**src/rtl/shiftreg_ctrl_pkg.sv**
```systemverilog
// ----------------------------------------------------------------------------
// shiftreg_ctrl_pkg
//   Shared definitions for the routing shift-register controller:
//   - controller state encoding (IDLE, LOW, HIGH, LATCH, DONE)
//   - clog2 helper used to size the phase, bit and latch counters
//   - default word width, spi_clk divider and latch hold length
// ----------------------------------------------------------------------------
package shiftreg_ctrl_pkg;

   // Default shift word width in bits.
   localparam int DEF_N            = 8;
   // Default clk cycles per spi_clk half-period.
   localparam int DEF_CLK_DIV      = 4;
   // Default clk cycles latch stays high after the last falling edge.
   localparam int DEF_LATCH_CYCLES = 2;

   typedef enum logic [2:0] {
      ST_IDLE  = 3'd0,
      ST_LOW   = 3'd1,
      ST_HIGH  = 3'd2,
      ST_LATCH = 3'd3,
      ST_DONE  = 3'd4
   } state_t;

   // Number of bits needed to hold values 0 .. value-1.
   function automatic int clog2(input int value);
      int result;
      result = 0;
      while ((1 << result) < value) begin
         result = result + 1;
      end
      return result;
   endfunction

endpackage : shiftreg_ctrl_pkg

```
**src/rtl/spi_phase_timer.sv**
```systemverilog
// ----------------------------------------------------------------------------
// spi_phase_timer
//   Counts CLK_DIV clk cycles per spi_clk half-period and flags the last
//   cycle of each half-period. Shared by the LOW and HIGH phases.
//
// Ports:
//   clk       in   system clock
//   reset     in   synchronous, active-high reset
//   en        in   count while high (controller is in LOW or HIGH)
//   restart   in   force the count back to 0 so the next phase starts aligned
//   phase_end out  high on the last cycle of a half-period (combinational
//                  decode of the count, consumed by the controller's flops)
// ----------------------------------------------------------------------------
module spi_phase_timer
   import shiftreg_ctrl_pkg::*;
#(
   parameter int CLK_DIV = DEF_CLK_DIV
) (
   input  logic clk,
   input  logic reset,
   input  logic en,
   input  logic restart,
   output logic phase_end
);

   localparam int            PW   = clog2(CLK_DIV);
   localparam logic [PW-1:0] LAST = PW'(CLK_DIV - 1);

   logic [PW-1:0] cnt_q;
   logic [PW-1:0] cnt_d;

   always_comb begin
      cnt_d = cnt_q;
      if (restart) begin
         cnt_d = '0;
      end else if (en) begin
         // Wrap at the half-period boundary so LOW and HIGH chain seamlessly.
         cnt_d = (cnt_q == LAST) ? '0 : cnt_q + 1'b1;
      end
   end

   assign phase_end = en && !restart && (cnt_q == LAST);

   always_ff @(posedge clk) begin
      if (reset) begin
         cnt_q <= '0;
      end else begin
         cnt_q <= cnt_d;
      end
   end

endmodule : spi_phase_timer

```
**src/rtl/shiftreg_ctrl.sv**
```systemverilog
// ----------------------------------------------------------------------------
// shiftreg_ctrl
//   SPI-style master for the MIDI switcher's serial routing shift registers.
//   Accepts an N-bit routing word on a start/ready handshake, shifts it out
//   MSB first on spi_mosi with a divided spi_clk, shifts spi_miso into a
//   receive buffer on the last cycle of every HIGH phase, then pulses latch
//   and reports completion with a one-cycle done.
//
// Ports:
//   clk       in   system clock, all logic on its rising edge
//   reset     in   synchronous, active-high reset (aborts any transfer)
//   start     in   transfer request, honoured only while ready=1
//   tx_data   in   [N] word to send, captured when start is accepted
//   ready     out  high while idle
//   done      out  one-cycle pulse once shifting and latch are complete
//   rx_data   out  [N] word shifted in from spi_miso, updated with done
//   spi_clk   out  serial clock, registered, idle low
//   spi_mosi  out  serial data to the chain's din
//   spi_miso  in   serial data from the chain's dout
//   latch     out  storage-register strobe, active high
//
// Timing: start accepted in cycle 0, LOW phases begin in cycle 1, done is
// high in cycle 2*CLK_DIV*N + LATCH_CYCLES + 1.
// ----------------------------------------------------------------------------
module shiftreg_ctrl
   import shiftreg_ctrl_pkg::*;
#(
   parameter int N            = DEF_N,
   parameter int CLK_DIV      = DEF_CLK_DIV,
   parameter int LATCH_CYCLES = DEF_LATCH_CYCLES
) (
   input  logic         clk,
   input  logic         reset,
   input  logic         start,
   input  logic [N-1:0] tx_data,
   output logic         ready,
   output logic         done,
   output logic [N-1:0] rx_data,
   output logic         spi_clk,
   output logic         spi_mosi,
   input  logic         spi_miso,
   output logic         latch
);

   localparam int            BW       = clog2(N);
   localparam int            LW       = clog2(LATCH_CYCLES + 1);
   localparam logic [BW-1:0] BIT_LAST = BW'(N - 1);
   localparam logic [LW-1:0] LAT_LAST = LW'(LATCH_CYCLES - 1);

   // Control state and registered outputs.
   state_t        state_q,    state_d;
   logic          spi_clk_q,  spi_clk_d;
   logic          spi_mosi_q, spi_mosi_d;
   logic          latch_q,    latch_d;
   logic          done_q,     done_d;
   logic          ready_q,    ready_d;
   logic [N-1:0]  rx_data_q,  rx_data_d;
   logic [BW-1:0] bit_cnt_q,  bit_cnt_d;
   logic [LW-1:0] lat_cnt_q,  lat_cnt_d;

   // Shift buffers (data only, never reset).
   // tx_buf holds the bits still to be sent after the one on spi_mosi,
   // so its MSB is always the next bit to present.
   logic [N-1:0]  tx_buf_q,   tx_buf_d;
   logic [N-1:0]  rx_buf_q,   rx_buf_d;

   logic          phase_en;
   logic          phase_end;

   assign phase_en = (state_q == ST_LOW) || (state_q == ST_HIGH);

   spi_phase_timer #(
      .CLK_DIV (CLK_DIV)
   ) u_phase_timer (
      .clk       (clk),
      .reset     (reset),
      .en        (phase_en),
      .restart   (!phase_en),
      .phase_end (phase_end)
   );

   always_comb begin
      state_d    = state_q;
      spi_clk_d  = spi_clk_q;
      spi_mosi_d = spi_mosi_q;
      latch_d    = latch_q;
      done_d     = done_q;
      ready_d    = ready_q;
      rx_data_d  = rx_data_q;
      bit_cnt_d  = bit_cnt_q;
      lat_cnt_d  = lat_cnt_q;
      tx_buf_d   = tx_buf_q;
      rx_buf_d   = rx_buf_q;

      case (state_q)
         ST_IDLE: begin
            if (start) begin
               spi_mosi_d = tx_data[N-1];
               tx_buf_d   = {tx_data[N-2:0], 1'b0};
               bit_cnt_d  = BIT_LAST;
               ready_d    = 1'b0;
               state_d    = ST_LOW;
            end
         end

         ST_LOW: begin
            if (phase_end) begin
               spi_clk_d = 1'b1;
               state_d   = ST_HIGH;
            end
         end

         ST_HIGH: begin
            if (phase_end) begin
               // Sample as late as possible in HIGH, just before the fall.
               rx_buf_d  = {rx_buf_q[N-2:0], spi_miso};
               spi_clk_d = 1'b0;
               if (bit_cnt_q != '0) begin
                  bit_cnt_d  = bit_cnt_q - 1'b1;
                  spi_mosi_d = tx_buf_q[N-1];
                  tx_buf_d   = {tx_buf_q[N-2:0], 1'b0};
                  state_d    = ST_LOW;
               end else begin
                  spi_mosi_d = 1'b0;
                  latch_d    = 1'b1;
                  lat_cnt_d  = LAT_LAST;
                  state_d    = ST_LATCH;
               end
            end
         end

         ST_LATCH: begin
            if (lat_cnt_q == '0) begin
               latch_d   = 1'b0;
               done_d    = 1'b1;
               rx_data_d = rx_buf_q;
               state_d   = ST_DONE;
            end else begin
               lat_cnt_d = lat_cnt_q - 1'b1;
            end
         end

         ST_DONE: begin
            done_d  = 1'b0;
            ready_d = 1'b1;
            state_d = ST_IDLE;
         end

         default: begin
            spi_clk_d  = 1'b0;
            spi_mosi_d = 1'b0;
            latch_d    = 1'b0;
            done_d     = 1'b0;
            ready_d    = 1'b1;
            state_d    = ST_IDLE;
         end
      endcase
   end

   always_ff @(posedge clk) begin
      if (reset) begin
         state_q    <= ST_IDLE;
         spi_clk_q  <= 1'b0;
         spi_mosi_q <= 1'b0;
         latch_q    <= 1'b0;
         done_q     <= 1'b0;
         ready_q    <= 1'b1;
         rx_data_q  <= '0;
         bit_cnt_q  <= '0;
         lat_cnt_q  <= '0;
      end else begin
         state_q    <= state_d;
         spi_clk_q  <= spi_clk_d;
         spi_mosi_q <= spi_mosi_d;
         latch_q    <= latch_d;
         done_q     <= done_d;
         ready_q    <= ready_d;
         rx_data_q  <= rx_data_d;
         bit_cnt_q  <= bit_cnt_d;
         lat_cnt_q  <= lat_cnt_d;
      end
   end

   always_ff @(posedge clk) begin
      tx_buf_q <= tx_buf_d;
      rx_buf_q <= rx_buf_d;
   end

   assign ready    = ready_q;
   assign done     = done_q;
   assign rx_data  = rx_data_q;
   assign spi_clk  = spi_clk_q;
   assign spi_mosi = spi_mosi_q;
   assign latch    = latch_q;

endmodule : shiftreg_ctrl
```
**config.mk**
```make
export PLATFORM = asap7
export DESIGN_NAME = shiftreg_ctrl
export DESIGN_NICKNAME = d
export VERILOG_FILES = /design/src/rtl/shiftreg_ctrl_pkg.sv /design/src/rtl/spi_phase_timer.sv /design/src/rtl/shiftreg_ctrl.sv
export SDC_FILE = /design/constraint.sdc
export NUM_CORES = 1
export LEC_CHECK = 0
export BUFFER_PORTS_ARGS = -buffer_cell BUFx2_ASAP7_75t_R
export CAP_MARGIN = 10
export CORE_MARGIN = 1
export CORE_UTILIZATION = 40
export CORNER = WC
export DETAILED_ROUTE_END_ITERATION = 12
export SLEW_MARGIN = 5
export SYNTH_ARGS = -nofsm -noshare
export SYNTH_HDL_FRONTEND = slang
export SYNTH_HIERARCHICAL = 1
export SYNTH_MINIMUM_KEEP_SIZE = 0
export SYNTH_SLANG_ARGS = --single-unit
```
**constraint.sdc**
```tcl
# times in ps, capacitances in fF
create_clock -name clk -period 825 [get_ports clk]
set_input_delay 123.75 -clock clk [delete_from_list [all_inputs] [get_ports clk]]
set_output_delay 123.75 -clock clk [all_outputs]
set_load 5 [all_outputs]
```
==> reports/results.txt, run 1 <==
Clk Latency, worst-skew pair -> 79 ps
remaining design rule violation count -> 0
syn nets -> 237
Detailed Route Iter0 Violations -> 44
number of cells upsized or downsized after cts -> 0
placer congestion estimate -> 0.522
area leader, netlist -> DFFHQNx1_ASAP7_75t_R
starting density of the core -> 0.414
clock-pin slew reported for the worst setup and hold paths after clock tree synthesis -> 55 ps
die height -> 10.3 microns
GR M3 Demand/Resource -> 0.0993
Diodes inserted -> 0
share of layout cells above drive strength 1 -> 0.325
most common flop cell mapped by yosys -> DFFHQNx1_ASAP7_75t_R
Slew headroom -> 0.476
number of top-level pins -> 25
data required time at the worst endpoint -> 885 ps
worst-case clock buffer depth -> 2
total clock buffers created by CTS -> 5
portion of the clock cycle consumed by the worst path in the final layout -> 0.735
vias after detailed routing -> 1857
total wirelength of the detailed-routed design -> 459 microns
wire length of the first global-routing pass -> 770 microns
CTS tree -> built
internal power -> 0.0000566 W
status -> finished clean
share of total power in combinational logic -> 0.130
Die X-Extent -> 10.3 microns
Clock Power Share -> 0.277
final critical-path required period -> 606 ps
CTS Root Buffer Type -> BUFx2_ASAP7_75t_R
kind of cell adding the most delay to the critical path -> compound AO/OA/AOI/OAI gates
Yosys top cell area share -> 0.400
post-synthesis instance total -> 225
Detailed Routing Iterations Pass 1 -> 2
cell area after technology mapping -> 27.7 sq um
GRT Resource Usage Total -> 0.0545
routing usage on M4 -> 0.0206
Setup CP Type -> reg2reg
site row count -> 30
post-detailed-route count of antenna-violating nets -> 0
Warnings, synthesis -> 33
P per Cell Area -> 2540 nW/um^2
category of the worst setup path launch point -> flop
switch share -> 0.261
element type at the critical path end -> flop
sequential fraction of design power -> 0.593
# H-tree levels -> 2
Final Net Count -> 251
flip-flop and latch count after synthesis -> 38
Worst Skew -> 6.63 ps
actual slew at the worst max-slew pin -> 168 ps
Area Overhead vs Synth -> 9.64%
Hold WS -> 70.2 ps
critical-path maximum fanout -> 16
worst hold path stage count -> 2
via count of the first global-routing pass -> 1774
max-cap viol count -> 0
final max-slew violation count -> 0
estimated wirelength of the detail-placed design -> 326 microns
mean area per synthesized cell -> 0.123 sq um
Leak -> 365 nW
top achievable clock speed -> 1650 MHz
critical path depth in cells -> 10
data arrival time of the worst path -> 666 ps
Num Clock Sinks -> 38
GR peak layer -> M2
Core Area -> 66.9 sq um
M2 usage in global routing -> 0.126
sequential element share of the synthesized area -> 0.400
fraction of registers with async set/reset -> 0
pin count of the biggest net entering global routing -> 17
Psw -> 0.0000202 W
setup bufs post-CTS -> 0
cell with the largest stage delay on the worst path -> DFFHQNx1_ASAP7_75t_R
total grt overflow -> 0
number of setup violations in the final report -> 0
r2r worst-path depth -> 10
vias per inst -> 6.19
most frequent cell after synthesis -> DFFHQNx1_ASAP7_75t_R
worst min path class -> in2reg
critical path's largest stage delay -> 89 ps
buffers added on ports -> 24
Buf+Inv Stages, Crit Path -> 3
Routed wire per std cell -> 1.53 microns
RSZ-0062 raised after global routing -> no
floorplan die area -> 106 sq um
dominant cells by area after synthesis -> DFFHQNx1_ASAP7_75t_R (40%), AND3x1_ASAP7_75t_R (6.6%), AO21x1_ASAP7_75t_R (6.3%)
crit path cell chain -> BUFx2 -> AND2x2 -> OA21x2 -> INVx1 -> OR4x1 -> INVx2 -> OR2x2 -> OA211x2 -> OA211x2 -> OA221x2
cell with the most instances on the worst path -> OA211x2_ASAP7_75t_R
number of buffers inserted by hold repair at cts -> 0
Final Hold Vio Count -> 0
Setup TNS -> 0 ps
Distinct cells, synth -> 29
most used standard cells in the synthesized netlist -> DFFHQNx1_ASAP7_75t_R (38), INVx1_ASAP7_75t_R (32), AND3x1_ASAP7_75t_R (21)
worst ir drop on vdd -> 0.561 mV
## through the flow
stage / util / power [W] / cell area [sq um] / std cells / setup slack, ps
finish: 0.453 / 0.0000771 / 30.3 / 300 / 219
detailed placement: 0.445 / 0.0000576 / 29.8 / 292 / 224
CTS: 0.453 / 0.0000776 / 30.3 / 300 / 220
global route: 0.453 / 0.0000796 / 30.3 / 300 / 197
global placement: 0.445 / 0.0000576 / 29.8 / 292 / 232
floorplan: - / 0.0000560 / 27.7 / 225 / 228
## sequential cells by signal (all words and copies together), names as in the netlist
| register | count |
|---|---|
| latch | 1 |
| rx_buf_q | 8 |
| tx_buf_q | 7 |
| lat_cnt_q | 2 |
| rx_data | 8 |
| spi_mosi | 1 |
| state_q | 3 |
| ready | 1 |
| u_phase_timer/cnt_q | 2 |
| spi_clk | 1 |
| bit_cnt_q | 3 |
| done | 1 |
## area by class of cell
| type | instances | area, sq um |
|---|---|---|
| Fill cell | 360 | 36.6 |
| Multi-Input combinational cell | 132 | 13.4 |
| Sequential cell | 38 | 11.1 |
| Timing Repair Buffer | 27 | 1.97 |
| Tap cell | 60 | 1.75 |
| Inverter | 35 | 1.57 |
| Clock buffer | 7 | 0.510 |
| Clock inverter | 1 | 0.0729 |
## cell usage in the layout (no fill, tap or decap), types with 3 or more instances in the layout
master                count
AND2x2_ASAP7_75t_R       10
AND3x1_ASAP7_75t_R       21
AND4x1_ASAP7_75t_R        3
AO21x1_ASAP7_75t_R       20
AOI21x1_ASAP7_75t_R      12
BUFx2_ASAP7_75t_R        34
DFFHQNx1_ASAP7_75t_R     38
INVx1_ASAP7_75t_R        32
INVx2_ASAP7_75t_R         3
NAND2x1_ASAP7_75t_R      17
NOR2x1_ASAP7_75t_R        3
OA211x2_ASAP7_75t_R      13
OA21x2_ASAP7_75t_R       12
OR3x1_ASAP7_75t_R         5
## layer usage
layer / routed length, microns / share of wire / vias up
M1: - / - / 777
M2: 204 / 0.44 / 1001
M3: 213 / 0.46 / 58
M4: 25 / 0.054 / 21
M5: 16 / 0.035 / 0
M6: 0 / 0 / 0
M7: 0 / 0 / -
## path summary, 6_finish.rpt
| kind | from | endpoint | slack (ps) |
|---|---|---|---|
| max | state_q[0] | bit_cnt_q[1] | 219 |
| max reg2reg | state_q[0] | bit_cnt_q[1] | 219 |
| min reg2reg | rx_buf_q[7] | rx_buf_q[7] | 81 |
| min | reset | bit_cnt_q[2] | 70 |
## kinds of logic (layout without fill, tap and decap cells)
family / after synthesis / after routing / share of synthesized area
AOI/OAI and AO/OA: 65 / 65 / 0.261
xor gates and xnor gates: 1 / 1 / 0.00632
buffers and inverters: 55 / 70 / 0.116
DFF: 38 / 38 / 0.400
and+or+nand+nor: 66 / 66 / 0.216
## power by group through the flow
stage | sequential, W | combinational (W) | clock (W)
after floorplan | 0.0000476 | 0.00000844 | 0
after global placement | 0.0000476 | 0.0000101 | 0
after detailed placement | 0.0000476 | 0.0000100 | 0
after CTS | 0.0000458 | 0.0000101 | 0.0000218
after global routing | 0.0000459 | 0.0000106 | 0.0000230
final | 0.0000457 | 0.0000100 | 0.0000213
Power figures use the tool's default switching activity.
==> inputs of run 2 (changes only) <==
--- a/config.mk
+++ b/config.mk
@@ -5,6 +5,7 @@
 export SDC_FILE = /design/constraint.sdc
 export NUM_CORES = 1
 export LEC_CHECK = 0
+export ABC_AREA = 1
 export BUFFER_PORTS_ARGS = -buffer_cell BUFx2_ASAP7_75t_R
 export CAP_MARGIN = 10
 export CORE_MARGIN = 1
==> constraint.sdc (replaced) <==
# times in ps, capacitances in fF
create_clock -name clk -period 577 [get_ports clk]
set_input_delay 86.55 -clock clk [delete_from_list [all_inputs] [get_ports clk]]
set_output_delay 86.55 -clock clk [all_outputs]
set_load 5 [all_outputs]
==> run 2 against run 1 <==
Maximum frequency up 12%; critical path depth is 2 higher; clock skew rose by 0.88 ps; global-route usage grew 0.085 points; sequential share of layout area down 2.8 points; highest routed layer unchanged; non-clock buffer count up 4; register-to-register slack worse by 180 ps; power grew to 2.5 times the previous value; sequential power grew 93%; setup slack got worse by 180 ps.
==> reports/results.txt, run 2 <==
data required time at the worst endpoint -> 631 ps (was 885 ps)
placed cell count -> 312 (was 292)
critical-path maximum fanout -> 11 (was 16)
final cell utilization of the core -> 0.466 (was 0.453)
clock-pin slew reported for the worst setup and hold paths after clock tree synthesis -> 55 ps (about the same)
top achievable clock speed -> 1850 MHz (was 1650 MHz)
total wirelength of the detailed-routed design -> 459 microns (unchanged)
# fillers -> 397 (was 360)
final critical-path required period -> 542 ps (was 606 ps)
total grt overflow -> 0 (unchanged)
element type at the critical path end -> flop (unchanged)
Leak -> 380 nW (was 365 nW)
data arrival time of the worst path -> 595 ps (was 666 ps)
wire length of the first global-routing pass -> 785 microns (was 770 microns)
vias per inst -> 5.74 (was 6.19)
Area Overhead vs Synth -> 13.9% (was 9.64%)
flip-flop and latch count after synthesis -> 38 (unchanged)
portion of the clock cycle consumed by the worst path in the final layout -> 0.939 (was 0.735)
max-cap viol count -> 0 (unchanged)
hold path start -> spi_miso (was reset)
worst-case clock buffer depth -> 2 (unchanged)
Num Clock Sinks -> 38 (unchanged)
commonest non-fill, non-tap cell in the layout -> DFFHQNx1_ASAP7_75t_R (unchanged)
Routed wire per std cell -> 1.44 microns (was 1.53 microns)
worst min path class -> in2reg (unchanged)
sequential fraction of design power -> 0.448 (was 0.593)
setup bufs post-CTS -> 0 (unchanged)
# H-tree levels -> 2 (unchanged)
CTS tree -> built (unchanged)
post-detailed-route count of antenna-violating nets -> 0 (unchanged)
Setup CP Type -> reg2reg (unchanged)
most frequent cell after synthesis -> DFFHQNx1_ASAP7_75t_R (unchanged)
most frequent cells in the layout -> DFFHQNx1_ASAP7_75t_R (38), BUFx2_ASAP7_75t_R (36), INVx1_ASAP7_75t_R (33) (was DFFHQNx1_ASAP7_75t_R (38), BUFx2_ASAP7_75t_R (34), INVx1_ASAP7_75t_R (32))
area leader, netlist -> DFFHQNx1_ASAP7_75t_R (unchanged)
category of the worst setup path launch point -> flop (unchanged)
site row count -> 31 (was 30)
end point of the worst hold path -> rx_buf_q[0] (was bit_cnt_q[2])
starting density of the core -> 0.409 (was 0.414)
Worst Skew -> 7.51 ps (was 6.63 ps)
most common flop cell mapped by yosys -> DFFHQNx1_ASAP7_75t_R (unchanged)
dpl cell area -> 32.3 sq um (was 29.8 sq um)
count of placed standard cells in the final layout, fillers left out -> 319 (was 300)
mean area per synthesized cell -> 0.127 sq um (was 0.123 sq um)
worst ir drop on vdd -> 1.43 mV (was 0.561 mV)
status -> finished clean (unchanged)
Die X-Extent -> 10.5 microns (was 10.3 microns)
actual slew at the worst max-slew pin -> 147 ps (was 168 ps)
fraction of registers with async set/reset -> 0 (unchanged)
dominant cells by area after synthesis -> DFFHQNx1_ASAP7_75t_R (38%), AO21x1_ASAP7_75t_R (7.6%), NOR2x1_ASAP7_75t_R (7.6%) (was DFFHQNx1_ASAP7_75t_R (40%), AND3x1_ASAP7_75t_R (6.6%), AO21x1_ASAP7_75t_R (6.3%))
sequential element share of the synthesized area -> 0.384 (was 0.400)
Slew headroom -> 0.541 (was 0.476)
share of total power in combinational logic -> 0.401 (was 0.130)
final max-slew violation count -> 0 (unchanged)
buffers added on ports -> 24 (unchanged)
final instance area -> 32.9 sq um (was 30.3 sq um)
number of buffers inserted by hold repair at cts -> 0 (unchanged)
number of top-level pins -> 25 (unchanged)
r2r worst-path depth -> 12 (was 10)
Final Net Count -> 269 (was 251)
placer congestion estimate -> 0.506 (was 0.522)
Final Hold Vio Count -> 0 (unchanged)
Psw -> 0.0000763 W (was 0.0000202 W)
Clk Latency, worst-skew pair -> 78 ps (was 79 ps)
Clock Power Share -> 0.151 (was 0.277)
share of layout cells above drive strength 1 -> 0.300 (was 0.325)
Warnings, synthesis -> 33 (unchanged)
Detailed Routing Iterations Pass 1 -> 3 (was 2)
most used standard cells in the synthesized netlist -> DFFHQNx1_ASAP7_75t_R (38), INVx1_ASAP7_75t_R (35), AO21x1_ASAP7_75t_R (25), NOR2x1_ASAP7_75t_R (25), OA21x2_ASAP7_75t_R (18) (was DFFHQNx1_ASAP7_75t_R (38), INVx1_ASAP7_75t_R (32), AND3x1_ASAP7_75t_R (21))
CTS Root Buffer Type -> BUFx2_ASAP7_75t_R (unchanged)
GRT Resource Usage Total -> 0.0553 (was 0.0545)
worst hold path stage count -> 2 (unchanged)
via count of the first global-routing pass -> 1807 (was 1774)
floorplan die area -> 110 sq um (was 106 sq um)
number of setup violations in the final report -> 0 (unchanged)
Detailed Route Iter0 Violations -> 25 (was 44)
pin count of the biggest net entering global routing -> 19 (was 17)
switch share -> 0.389 (was 0.261)
RSZ-0062 raised after global routing -> no (unchanged)
P per Cell Area -> 5970 nW/um^2 (was 2540 nW/um^2)
Setup TNS -> 0 ps (unchanged)
Hold WS -> 36.8 ps (was 70.2 ps)
endpoint of the lowest-slack register-to-register path -> bit_cnt_q[2] (was bit_cnt_q[1])
post-synthesis instance total -> 227 (was 225)
Distinct cells, synth -> 23 (was 29)
Diodes inserted -> 0 (unchanged)
die height -> 10.5 microns (was 10.3 microns)
launching point of the worst reg2reg path -> state_q[0] (unchanged)
number of cells upsized or downsized after cts -> 0 (unchanged)
syn nets -> 239 (was 237)
Core Area -> 70.5 sq um (was 66.9 sq um)
estimated wirelength of the detail-placed design -> 350 microns (was 326 microns)
Yosys top cell area share -> 0.384 (was 0.400)
total clock buffers created by CTS -> 5 (unchanged)
vias after detailed routing -> 1831 (was 1857)
internal power -> 0.000120 W (was 0.0000566 W)
remaining design rule violation count -> 0 (unchanged)
Reg2Reg Setup Slack -> 35 ps (was 219 ps)
cell area after technology mapping -> 28.9 sq um (was 27.7 sq um)
==> run 2: changes by cell type after synthesis, sizes merged, moves of 4 or more <==
cell / change
AND2: -6
NAND3: +10
OA211: -13
NOR2: +25
BUF: -12
AO21: +6
OA21: +6
OAI21: +15
NOR3: +4
AND4: -4
AND3: -21
==> run 2: worst max-delay path, stage by stage (launching register included) <==
cell	delay, ps
DFFHQNx1_ASAP7_75t_R	111
INVx2_ASAP7_75t_R	39
NAND3x1_ASAP7_75t_R	31
INVx1_ASAP7_75t_R	34
NOR2x2_ASAP7_75t_R	29
INVx2_ASAP7_75t_R	21
NAND2x2_ASAP7_75t_R	27
NOR3x1_ASAP7_75t_R	36
NOR3x2_ASAP7_75t_R	34
NOR2x2_ASAP7_75t_R	31
BUFx2_ASAP7_75t_R	61
AO21x1_ASAP7_75t_R	43
AOI21x1_ASAP7_75t_R	18
==> run 2: cell families after synthesis <==
| kind of cell | share of synthesized area |
|---|---|
| AOI/OAI and AO/OA | 0.262 |
| buffers and inverters | 0.0879 |
| and+or+nand+nor | 0.266 |
| DFF | 0.384 |
==> run 2: worst max-delay path by stage <==
stage | start | to | slack, ps | cells past startpoint
2_1_floorplan | state_q[0] | bit_cnt_q[0] | -5 | 13
3_3_place_gp | state_q[0] | bit_cnt_q[2] | 54 | 12
3_5_place_dp | state_q[0] | bit_cnt_q[2] | 48 | 12
4_1_cts | state_q[0] | bit_cnt_q[2] | 35 | 12
5_1_grt | state_q[0] | bit_cnt_q[2] | 10 | 12
6_report | state_q[0] | bit_cnt_q[2] | 35 | 12
==> run 2: power by group through the flow <==
stage	clock, W	combinational (W)	sequential [W]
floorplan	0	0.0000706	0.0000900
global placement	0	0.0000789	0.0000909
detailed placement	0	0.0000790	0.0000910
CTS	0.0000306	0.0000792	0.0000881
global route	0.0000322	0.0000830	0.0000889
finish	0.0000296	0.0000787	0.0000880
==> run 2: metal layers <==
metal	vias to the layer above	GRT usage	wire length, microns
M1	784	-	-
M4	23	0.0202	27
M6	0	0	0
M2	970	0.134	212
M7	-	0	0
M5	0	0.0176	16
M3	54	0.0992	203
==> run 2: final cells by class <==
type | count | area, sq um | area share
multi-input cells | 143 | 15.4 | 0.470
flip-flops and latches | 38 | 11.1 | 0.337
repair buffers | 31 | 2.26 | 0.0687
well taps | 62 | 1.81 | 0.0550
inverters | 38 | 1.74 | 0.0528
clock buffers | 6 | 0.481 | 0.0146
clock inverters | 1 | 0.0729 | 0.00222
==> run 2: per-stage QoR <==
stage | total power, W | setup slack (ps)
5_1_grt | 0.000204 | 9.62
3_5_place_dp | 0.000170 | 48.1
2_1_floorplan | 0.000161 | -5.40
6_report | 0.000196 | 35.5
3_3_place_gp | 0.000170 | 53.6
4_1_cts | 0.000198 | 34.5
==> inputs of run 3 (changes only) <==
==> constraint.sdc (replaced) <==
# times in ps, capacitances in fF
create_clock -name clk -period 577 [get_ports clk]
set_input_delay 28.85 -clock clk [delete_from_list [all_inputs] [get_ports clk]]
set_output_delay 28.85 -clock clk [all_outputs]
set_load 5 [all_outputs]
==> run 3 against run 2 <==
First-iteration DRC count down 8.0%; utilization increased by 0.93 points; sequential power is essentially flat; clock-buffer cell count stayed put; routed wire length stayed put; clock power is essentially flat; setup slack worse by 0.41 ps; global-route usage barely moved; register-to-register slack barely moved; cell area grew 2.0%; maximum frequency is essentially flat; flip-flop and latch count stayed put; critical endpoint unchanged.
==> reports/results.txt, run 3 (synthesis results as in run 2) <==
Setup CP Type -> reg2reg (unchanged)
count of placed standard cells in the final layout, fillers left out -> 328 (was 319)
hold path start -> reset (was spi_miso)
die height -> 10.5 microns (unchanged)
actual slew at the worst max-slew pin -> 147 ps (about the same)
status -> finished clean (unchanged)
Clk Latency, worst-skew pair -> 78 ps (about the same)
critical path's largest stage delay -> 111 ps (about the same)
Detailed Routing Iterations Pass 1 -> 3 (unchanged)
buffers added on ports -> 24 (unchanged)
CTS Root Buffer Type -> BUFx2_ASAP7_75t_R (unchanged)
kind of cell adding the most delay to the critical path -> simple AND/OR/NAND/NOR gates (unchanged)
Routed wire per std cell -> 1.40 microns (was 1.44 microns)
final max-slew violation count -> 0 (unchanged)
worst slack at placement -> 48.1 ps (unchanged)
top achievable clock speed -> 1850 MHz (about the same)
# fillers -> 400 (was 397)
pin count of the biggest net entering global routing -> 19 (unchanged)
dpl cell area -> 32.3 sq um (unchanged)
share of layout cells above drive strength 1 -> 0.323 (was 0.300)
final cell utilization of the core -> 0.476 (was 0.466)
crit path cell chain -> INVx2 -> NAND3x1 -> INVx1 -> NOR2x2 -> INVx2 -> NAND2x2 -> NOR3x1 -> NOR3x2 -> NOR2x2 -> BUFx2 -> AO21x1 -> AOI21x1 (unchanged)
critical-path maximum fanout -> 11 (unchanged)
post-detailed-route count of antenna-violating nets -> 0 (unchanged)
P per Cell Area -> 5870 nW/um^2 (was 5970 nW/um^2)
cell with the largest stage delay on the worst path -> DFFHQNx1_ASAP7_75t_R (unchanged)
worst min path class -> in2reg (unchanged)
GRT Resource Usage Total -> 0.0555 (was 0.0553)
total grt overflow -> 0 (unchanged)
portion of the clock cycle consumed by the worst path in the final layout -> 0.939 (about the same)
Diodes inserted -> 0 (unchanged)
CTS tree -> built (unchanged)
Area Overhead vs Synth -> 16.2% (was 13.9%)
site row count -> 31 (unchanged)
setup bufs post-CTS -> 0 (unchanged)
number of cells upsized or downsized after cts -> 0 (unchanged)
vias after detailed routing -> 1857 (was 1831)
flip-flop and latch area -> 11.1 sq um (unchanged)
Die X-Extent -> 10.5 microns (unchanged)
most frequent cells in the layout -> BUFx2_ASAP7_75t_R (45), DFFHQNx1_ASAP7_75t_R (38), INVx1_ASAP7_75t_R (33) (was DFFHQNx1_ASAP7_75t_R (38), BUFx2_ASAP7_75t_R (36), INVx1_ASAP7_75t_R (33))
via count of the first global-routing pass -> 1836 (was 1807)
Worst Skew -> 7.53 ps (was 7.51 ps)
estimated wirelength of the detail-placed design -> 350 microns (unchanged)
Buf+Inv Stages, Crit Path -> 4 (unchanged)
worst-case clock buffer depth -> 2 (unchanged)
remaining design rule violation count -> 0 (unchanged)
number of setup violations in the final report -> 0 (unchanged)
Num Clock Sinks -> 38 (unchanged)
Critical Path Start -> state_q[0] (unchanged)
number of top-level pins -> 25 (unchanged)
setup slack of the critical path after layout -> 35.0 ps (was 35.5 ps)
number of buffers inserted by hold repair at cts -> 8 (was 0)
Final Net Count -> 278 (was 269)
vias per inst -> 5.66 (was 5.74)
max-cap viol count -> 0 (unchanged)
RSZ-0062 raised after global routing -> no (unchanged)
Core Area -> 70.5 sq um (unchanged)
Final Hold Vio Count -> 0 (unchanged)
Detailed Route Iter0 Violations -> 23 (was 25)
area taken by multi-input logic gates -> 15.4 sq um (unchanged)
placed cell count -> 312 (unchanged)
placer congestion estimate -> 0.506 (unchanged)
data required time at the worst endpoint -> 631 ps (about the same)
launching point of the worst reg2reg path -> state_q[0] (unchanged)
# H-tree levels -> 2 (unchanged)
data arrival time of the worst path -> 596 ps (was 595 ps)
total wirelength of the detailed-routed design -> 459 microns (unchanged)
worst ir drop on vdd -> 1.42 mV (was 1.43 mV)
Leak -> 388 nW (was 380 nW)
category of the worst setup path launch point -> flop (unchanged)
floorplan die area -> 110 sq um (unchanged)
commonest non-fill, non-tap cell in the layout -> BUFx2_ASAP7_75t_R (was DFFHQNx1_ASAP7_75t_R)
wire length of the first global-routing pass -> 792 microns (was 785 microns)
final critical-path required period -> 542 ps (about the same)
clock-pin slew reported for the worst setup and hold paths after clock tree synthesis -> 55 ps (about the same)
Slew headroom -> 0.542 (was 0.541)
starting density of the core -> 0.409 (unchanged)
final instance area -> 33.5 sq um (was 32.9 sq um)
total clock buffers created by CTS -> 5 (unchanged)
element type at the critical path end -> flop (unchanged)
Setup TNS -> 0 ps (unchanged)
==> run 3: cell count changes in the layout (fill, tap and decap cells not counted), sizes merged <==
cell,previous run,this run
BUF,37,46
==> run 3: worst paths after layout <==
kind | end | slack (ps) | depth (start not counted)
worst min register to register | rx_data[0] | 78 | 1
worst min-delay path | done | 4 | 2
worst max-delay path | bit_cnt_q[2] | 35 | 12
worst max register to register | bit_cnt_q[2] | 35 | 12
==> run 3: final cells by class <==
class	count	area share
multi-input combinational	143	0.460
sequential	38	0.330
timing repair buffer	40	0.0870
tap	62	0.0539
inverter	38	0.0517
clock buffer	6	0.0143
clock inverter	1	0.00217
==> run 3: metal layers <==
metal,vias up,wire [microns],global-route usage
M1,802,-,-
M2,976,213,0.136
M3,56,202,0.0986
M4,23,27,0.0198
M5,0,17,0.0184
M6,0,0,0
M7,-,0,0
==> run 3: report_power, final <==
group          switching [W]  total (W)  internal (W)
Clock              0.0000195  0.0000295     0.0000100
Combinational      0.0000493  0.0000794     0.0000298
Sequential        0.00000748  0.0000880     0.0000804
Total              0.0000763   0.000197      0.000120
==> run 3: metrics by stage <==
step	total power (W)	hold slack, ps
final	0.000197	3.89
after global routing	0.000205	0.906
after CTS	0.000199	1.51
after detailed placement	0.000170	71.9
after global placement	0.000170	71.4
after floorplan	0.000161	41.9
==> run 3: worst register-to-register path, stage by stage (launching register included) <==
cell	delay, ps
DFFHQNx1_ASAP7_75t_R	111
INVx2_ASAP7_75t_R	39
NAND3x1_ASAP7_75t_R	31
INVx1_ASAP7_75t_R	34
NOR2x2_ASAP7_75t_R	29
INVx2_ASAP7_75t_R	21
NAND2x2_ASAP7_75t_R	27
NOR3x1_ASAP7_75t_R	37
NOR3x2_ASAP7_75t_R	34
NOR2x2_ASAP7_75t_R	31
BUFx2_ASAP7_75t_R	62
AO21x1_ASAP7_75t_R	44
AOI21x1_ASAP7_75t_R	18
